--- src/rtl/fifo_word_packer.sv ---
// Pops 16-bit words from a synchronous FIFO and packs each pair into one 32-bit word on a
// valid/ready stream; flush emits a held half-word once the FIFO runs dry.
module fifo_word_packer #(
  parameter int unsigned DATA_W    = 16,
  parameter bit          LSB_FIRST = 1'b1,
  parameter int unsigned CNT_W     = 16
) (
  input  logic                clk,
  input  logic                reset,
  input  logic                empty,
  input  logic [DATA_W-1:0]   read_data,
  output logic                rd_en0,
  input  logic                flush,
  output logic [2*DATA_W-1:0] out_data,
  output logic                out_valid,
  input  logic                out_ready,
  output logic                out_partial,
  output logic [CNT_W-1:0]    out_count,
  output logic                busy
);

  typedef enum logic [2:0] {
    StLoReq,
    StLoCap,
    StHiReq,
    StHiCap,
    StOut
  } state_e;

  state_e                state_q;
  logic [DATA_W-1:0]     half_q;
  logic [2*DATA_W-1:0]   out_data_q;
  logic                  out_valid_q;
  logic                  out_partial_q;
  logic [CNT_W-1:0]      out_count_q;

  logic [2*DATA_W-1:0]   full_word;
  logic [2*DATA_W-1:0]   part_word;

  // First popped word sits in the low half when LSB_FIRST, else in the high half.
  always_comb begin
    full_word = '0;
    part_word = '0;
    if (LSB_FIRST) begin
      full_word = {read_data, half_q};
      part_word = {{DATA_W{1'b0}}, half_q};
    end else begin
      full_word = {half_q, read_data};
      part_word = {half_q, {DATA_W{1'b0}}};
    end
  end

  // Reset gates the pop strobe so no word is requested while the FIFO is also held in reset.
  assign rd_en0 = reset & ~empty & ((state_q == StLoReq) | (state_q == StHiReq));

  always_ff @(posedge clk or negedge reset) begin
    if (!reset) begin
      state_q       <= StLoReq;
      half_q        <= '0;
      out_data_q    <= '0;
      out_valid_q   <= 1'b0;
      out_partial_q <= 1'b0;
      out_count_q   <= '0;
    end else begin
      unique case (state_q)
        StLoReq: begin
          if (!empty) begin
            state_q <= StLoCap;
          end
        end
        StLoCap: begin
          half_q  <= read_data;
          state_q <= StHiReq;
        end
        StHiReq: begin
          if (!empty) begin
            state_q <= StHiCap;
          end else if (flush) begin
            out_data_q    <= part_word;
            out_valid_q   <= 1'b1;
            out_partial_q <= 1'b1;
            state_q       <= StOut;
          end
        end
        StHiCap: begin
          out_data_q    <= full_word;
          out_valid_q   <= 1'b1;
          out_partial_q <= 1'b0;
          state_q       <= StOut;
        end
        StOut: begin
          if (out_ready) begin
            out_valid_q   <= 1'b0;
            out_partial_q <= 1'b0;
            out_count_q   <= out_count_q + CNT_W'(1);
            state_q       <= StLoReq;
          end
        end
        default: state_q <= StLoReq;
      endcase
    end
  end

  assign out_data    = out_data_q;
  assign out_valid   = out_valid_q;
  assign out_partial = out_partial_q;
  assign out_count   = out_count_q;
  assign busy        = (state_q != StLoReq);

endmodule

--- config.mk ---
export PLATFORM = asap7
export DESIGN_NAME = fifo_word_packer
export DESIGN_NICKNAME = d
export VERILOG_FILES = /design/src/rtl/fifo_word_packer.sv
export SDC_FILE = /design/constraint.sdc
export NUM_CORES = 1
export LEC_CHECK = 0
export BUFFER_PORTS_ARGS = -buffer_cell BUFx3_ASAP7_75t_R
export CAP_MARGIN = 20
export CORE_ASPECT_RATIO = 0.75
export CORE_UTILIZATION = 25
export CORNER = WC
export CTS_CLUSTER_SIZE = 12
export DETAILED_ROUTE_END_ITERATION = 10
export SYNTH_ARGS = -nofsm -noshare
export SYNTH_HDL_FRONTEND = slang
export SYNTH_SLANG_ARGS = --single-unit
--- constraint.sdc ---
# times in ps, capacitances in fF
create_clock -name clk -period 830 [get_ports clk]
set_input_delay 249 -clock clk [delete_from_list [all_inputs] [get_ports clk]]
set_output_delay 249 -clock clk [all_outputs]
set_load 2 [all_outputs]
# --- After elaboration in Yosys (flattened, before gate mapping) ---
# Index checks and enable logic that the tools add are counted.
totals:
  regBits: 69
  output_inout_bits: 52
classes:
  reduce_logical: 8
  n_eq_ne: 9
  mux: 13
  bitwise: 4
  addsub: 1
op_table:
  columns: ["operator", "count"]
  rows:
  - ["two-way mux 32 bit", 2]
  - ["case mux 32 bit (2 select lines)", 1]
  - ["adder 16 x 1 -> 16 bit (second input constant)", 1]
  - ["case mux 3 bit (5 select lines)", 1]
  - ["two-way mux 3 bit", 4]
  - ["!= test 2 bit (second input constant)", 4]
  - ["equality test 3 x 2 -> 1 bit (second input constant)", 2]
  - ["case mux 1 bit (3 select lines)", 2]
  - ["AND reduction 3 bit", 2]
  - ["nonzero test 3 bit", 2]
  - ["AND reduction 4 bit", 1]
  - ["equality test 3 x 1 -> 1 bit (second input constant)", 1]
  - ["equality test 3 bit (second input constant)", 1]
  - ["zero test 3 bit", 1]
  - ["two-way mux 1 bit", 3]
  - ["!= test 3 bit (second input constant)", 1]
  - ["AND 1 bit", 2]
  - ["AND reduction 2 bit", 1]
  - ["nonzero test 2 bit", 1]
  - ["inverter 1 bit", 1]
  - ["bitwise OR 1 bit", 1]

# --- Longest topological paths before layout ---
# Gate-level depths: netlist of run 1.
depth:
  word_depth: 3
  mapped_depth: 6
  mapped_depth_nobuf: 4

# --- Worst setup path before layout of run 1 ---
# OpenSTA, ideal clock, no wires.
synth_timing:
  path_kind: "in2out"
  startpoint: "input port empty"
  endpoint: "output port rd_en0"
  path_buffers: 0
  cell_stages: 3
  t_arrival_ps: 330.6
  slack_ps: 250.4
  cell_sequence: "INVx1 AND3x1 AND2x2"
synth_between:
  elab_chain_cells: 3
synth_lines:
  columns: ["item", "line_no", "rtl"]
  rows:
  - ["start, declared", "10", "input logic empty,"]
  - ["inverter 1 bit", "54", "assign rd_en0 = reset & ~empty & ((state_q == StLoReq) | (state_q == StHiReq));"]
  - ["AND 1 bit (2 in series)", "54", null]
  - ["end, declared", "12", "output logic rd_en0,"]
# Every way passes these cells.

# --- Worst setup path in the final report of run 1 ---
# Same ends and word-level chain as after synthesis.

==> results_dict.tcl, run 1 <==
set metrics [dict create \
    die_x_microns 17.4 \
    setup_slack_ps 195 \
    fp.coreArea_sq_um 174 \
    final_layout_size_suffix_gt1_share_pct 29.1 \
    hold_viol 0 \
    cts-root-buf "BUFx4" \
    synth-seq-cells 69 \
    hold_ws_ps 86.3 \
    min_to "out_valid$_DFFE_PN0P_" \
    hpwlAfterDp_microns 632 \
    synth_top_area_share_pct 59.1 \
    post-cts-setup-buffer-count 0 \
    die-area_sq_um 235 \
    grt_pass1_vias 2697 \
    netlist_top_cells_count "DFFASRHQNx1, INVx1, AO21x1" \
    drc 0 \
    ctsLongestPathBuffers 2 \
    io_buffers 72 \
    holdPathStages 1 \
    peakVddDrop_v 0.00193 \
    min_from "out_valid$_DFFE_PN0P_" \
    p_leak_nw 481 \
    yosysWarnings 1 \
    worst_pin_slew_ps 227 \
    worstPathArrival_ps 386 \
    route.m3.wl_microns 385 \
    num_vias 2927 \
    cts_buffers 9 \
    critPathMaxFanout 3 \
    worstPathRequired_ps 581 \
    initial_core_util_pct 25.5 \
    htreeDepth 3 \
    ios 73 \
    utilization_pct 32.9 \
    finalWirelength_microns 892 \
    die_y_microns 13.5 \
    ys_seq_area_share_pct 59.1 \
    holdCritPathClass "flip-flop to flip-flop" \
    fin_crit_sh_pct 76.5 \
    overflow 0 \
    rows 42 \
    drt-pass1-iter-count 3 \
    fin_nets 439 \
    track_usage_pct 4.83 \
    synth_area_sq_um 44.3 \
    syn_inst 275 \
    drv_slew 0 \
    reg2reg_slack_ps 357 \
    area_growth_pct 29.3 \
    clock.fmax_mhz 1580 \
    place_ws_ps 195 \
    cts_tree "built" \
    viasPerCell 5.77 \
    cts.sink_count 69 \
    rsz0062_at_grt "no" \
    synth_area_leaders "DFFASRHQNx1, INVx1, AO22x1, OA21x2, AO21x1" \
    cts_repair_resize_count 0 \
    grt_pass1_wl_microns 1400 \
    drtIter0Drc 70 \
    m2_length_microns 382 \
    power_density_nw_per_um2 5990 \
    path_clk_slew_ps 33 \
    path_class "input pin to primary output" \
    rr_endpoint "out_data[15]$_DFFE_PN0P_" \
    synth.avg_cell_area_sq_um 0.161 \
    fin_tns_setup_ps 0 \
    wl_per_cell_microns 1.76 \
    ys.flop_type "DFFASRHQNx1" \
    min_period_ps 635 \
    wl_m4_microns 90 \
    outcome "finished clean" \
    post-synth-top-area-cell "DFFASRHQNx1" \
    reg2reg_depth 5 \
    grt_max_degree 53 \
    maxSlewHeadroom_pct 29.2 \
    hold_buffers 0 \
    antennaDiodeCount 0 \
    place_congestion 0.511 \
    fin_skew_ps 5.55 \
    synth_most_common_cell "DFFASRHQNx1" \
    clkLatencyLatePin_ps 92 \
    drtAntennaViolNets 0 \
    p_total_mw 0.343 \
    r2r-start "state_q[1]$_DFFE_PN0P_" \
    end_kind "primary output" \
    setup_viol 0 \
    ys_async_sr_fraction_pct 100 \
    ys_types 25 \
    final.fill_count 841 \
    worstSetupStartpointType "input pin" \
    drv_cap 0 \
]
==> worst max-delay path, cell delays in order <==
cell    delay, ps
BUFx3          24
INVx1          12
AND3x1         40
AND2x2         33
BUFx3          28
==> placed cells by master (no fill, tap or decap), drive strengths merged, types with 3 or more instances in the layout <==
cell and n:
OR5 8, AND2 4, OA21 17, OR2 3, OR3 6, AO21 19
TIEHI 69, OR4 5, BUF 87, INV 60, DFFASRHQN 69, NAND2 18
AO22 16, NOR2 18, XNOR2 14, AND3 4
==> report_power, final <==
group          switching [mW]  internal (mW)
clock network          0.0284         0.0275
registers              0.0207          0.123
logic                  0.0690         0.0743
==> routing by layer <==
metal | vias up | part of all wire (%) | global-route usage [%]
M3 | 166 | 43 | 8.27
M5 | 0 | 3.8 | 1.79
M4 | 45 | 10 | 2.70
M6 | 0 | 0 | 0
M1 | 1085 | - | -
M7 | - | 0 | 0
M2 | 1631 | 43 | 11.2
==> how the worst max path moves through the flow <==
stage	slack, ps	start	end	cells past startpoint
5_1_grt	189	empty	rd_en0	5
4_1_cts	195	empty	rd_en0	5
6_report	195	empty	rd_en0	5
3_5_place_dp	195	empty	rd_en0	5
3_3_place_gp	196	empty	rd_en0	5
2_1_floorplan	250	empty	rd_en0	3
==> stage by stage <==
step	std cells	instance area (sq um)
2_1_floorplan	343	47.2
3_3_place_gp	491	55.4
3_5_place_dp	491	55.4
4_1_cts	507	57.2
5_1_grt	507	57.2
6_report	507	57.2
==> logic make-up after synthesis <==
group           Yosys count  synth area share [%]
xor+xnor                 14                  5.34
flops                    69                  59.1
simple gates             68                  14.5
buf+inv                  67                  7.41
other cells               1                0.0988
compound gates           56                  13.6
==> flip-flops by register name, summed over array words and instances, names as in the netlist <==
name and count:
out_valid 1, out_partial 1, out_data 32, state_q 3, half_q 16, out_count 16
==> area by class of cell <==
cell class	count	area, sq um	area share [%]
flip-flops and latches	69	26.2	45.7
multi-input cells	138	14.8	25.8
repair buffers	75	6.56	11.5
tie cells	69	3.02	5.27
inverters	56	2.45	4.28
well taps	84	2.45	4.28
clock buffers	12	1.47	2.57
clock inverters	4	0.350	0.611
No activity file was read; power rests on OpenSTA's default activity.
==> run 2, diff against run 1 <==
==> constraint.sdc (replaced) <==
# times in ps, capacitances in fF
create_clock -name clk -period 640 [get_ports clk]
set_input_delay 192 -clock clk [delete_from_list [all_inputs] [get_ports clk]]
set_output_delay 192 -clock clk [all_outputs]
set_load 2 [all_outputs]
==> run 2 against run 1 <==
Utilization decreased by 0.084 points. Global-route usage is 0.12 points higher. Hold slack improved by 0.54 ps. Count of clock-buffer cells in the layout is 1 higher.
==> results_dict.tcl, run 2 (synthesis results as in run 1) <==
set metrics [dict create \
    p_leak_nw 478 \
    rsz0062_at_grt "no" \
    reg2reg_slack_ps 190 \
    min_period_ps 550 \
    overflow 0 \
    ios 73 \
    drv_cap 0 \
    worst_pin_slew_ps 243 \
    r2r-start "state_q[0]$_DFFE_PN0P_" \
    holdCritPathClass "flip-flop to flip-flop" \
    peakVddDrop_v 0.00229 \
    setup_viol 0 \
    reg2reg_depth 5 \
    path_cells "AND3x1 -> AND2x2 -> BUFx3" \
    crit_start "state_q[2]$_DFFE_PN0P_" \
    hold_buffers 0 \
    grt_max_degree 67 \
    placed_cell_area_sq_um 55.3 \
    fin_skew_ps 6.05 \
    viasPerCell 5.87 \
    slowest_delay_ps 142 \
    cts_repair_resize_count 0 \
    cts_tree "built" \
    worstPathArrival_ps 358 \
    drc 0 \
    fin_nets 438 \
    maxSlewHeadroom_pct 24.0 \
    worstSetupStartpointType "flip-flop" \
    hold_viol 0 \
    initial_core_util_pct 25.5 \
    grt_pass1_wl_microns 1430 \
    drtIter0Drc 72 \
    path_clk_slew_ps 32 \
    fp.coreArea_sq_um 174 \
    ctsLongestPathBuffers 2 \
    die_x_microns 17.4 \
    post-cts-setup-buffer-count 0 \
    final_layout_size_suffix_gt1_share_pct 28.7 \
    rows 42 \
    power_density_nw_per_um2 7770 \
    layout_commonest_cell "BUFx3" \
    drv_slew 0 \
    wl_per_cell_microns 1.79 \
    cts_buffers 9 \
    htreeDepth 3 \
    area_growth_pct 29.0 \
    die_y_microns 13.5 \
    io_buffers 72 \
    critPathMaxFanout 10 \
    place_congestion 0.518 \
    rr_endpoint "half_q[10]$_DFFE_PN0P_" \
    drt-pass1-iter-count 3 \
    cts-root-buf "BUFx4" \
    cts.sink_count 69 \
    fin_tns_setup_ps 0 \
    place_ws_ps 120 \
    num_vias 2963 \
    multiInputGateArea_sq_um 14.8 \
    finalWirelength_microns 903 \
    grt_pass1_vias 2757 \
    antennaDiodeCount 0 \
    regArea_sq_um 26.2 \
    path_class "flip-flop to primary output" \
    final_cell_area_sq_um 57.1 \
    end_kind "primary output" \
    track_usage_pct 4.95 \
    die-area_sq_um 235 \
    clock.fmax_mhz 1820 \
    drtAntennaViolNets 0 \
    outcome "finished clean" \
    setup_slack_ps 90.1 \
    slowest_stage "DFFASRHQNx1" \
    clkLatencyLatePin_ps 93 \
    holdPathStages 1 \
    hpwlAfterDp_microns 631 \
    largest_reg_flops 32 \
    layout_common_cells "BUFx3, DFFASRHQNx1, TIEHIx1" \
    fin_crit_sh_pct 85.9 \
    critical_path.endpoint "rd_en0" \
    worstPathRequired_ps 448 \
    final.fill_count 816 \
]
run 2: critical path, delay by kind of cell (launching register included):
| family | cells | cell delay (ps) |
|---|---|---|
| simple gates | 2 | 97 |
| buf+inv | 1 | 27 |
| flops | 1 | 142 |
run 2: cell type report:
cell class / instances / share of cell area (%)
clock buffers: 13 / 2.76
inverters: 56 / 4.29
tie cells: 69 / 5.29
well taps: 84 / 4.29
flip-flops and latches: 69 / 45.8
clock inverters: 2 / 0.306
multi-input cells: 138 / 25.9
repair buffers: 74 / 11.4
run 2: power by group:
| group | switching, mW | total (mW) | internal (mW) |
|---|---|---|---|
| clock network | 0.0343 | 0.0709 | 0.0365 |
| registers | 0.0270 | 0.186 | 0.159 |
| logic | 0.0896 | 0.186 | 0.0965 |
| total | 0.151 | 0.444 | 0.292 |
run 2: metal layers:
metal / up-vias / global-route usage, % / wire [microns]
M7: - / 0 / 0
M6: 0 / 0 / 0
M5: 0 / 1.80 / 37
M4: 49 / 2.47 / 84
M3: 176 / 8.62 / 396
M2: 1656 / 11.7 / 385
M1: 1082 / - / -
run 2: per-stage QoR:
stage	instances	power (mW)	utilization (%)	hold slack [ps]
2_1_floorplan	343	0.312	-	82.2
3_3_place_gp	490	0.375	31.8	87.8
3_5_place_dp	490	0.377	31.8	89.0
4_1_cts	505	0.449	32.8	83.9
5_1_grt	505	0.465	32.8	77.9
6_report	505	0.444	32.8	86.9
run 2: worst min path at each step:
stage	start	to	slack, ps
after floorplan	out_valid$_DFFE_PN0P_	out_valid$_DFFE_PN0P_	82
final	out_valid$_DFFE_PN0P_	out_valid$_DFFE_PN0P_	87
after detailed placement	out_valid$_DFFE_PN0P_	out_valid$_DFFE_PN0P_	89
after global routing	reset	out_data[23]$_DFFE_PN0P_	78
after CTS	reset	out_data[23]$_DFFE_PN0P_	84
after global placement	out_valid$_DFFE_PN0P_	out_valid$_DFFE_PN0P_	88
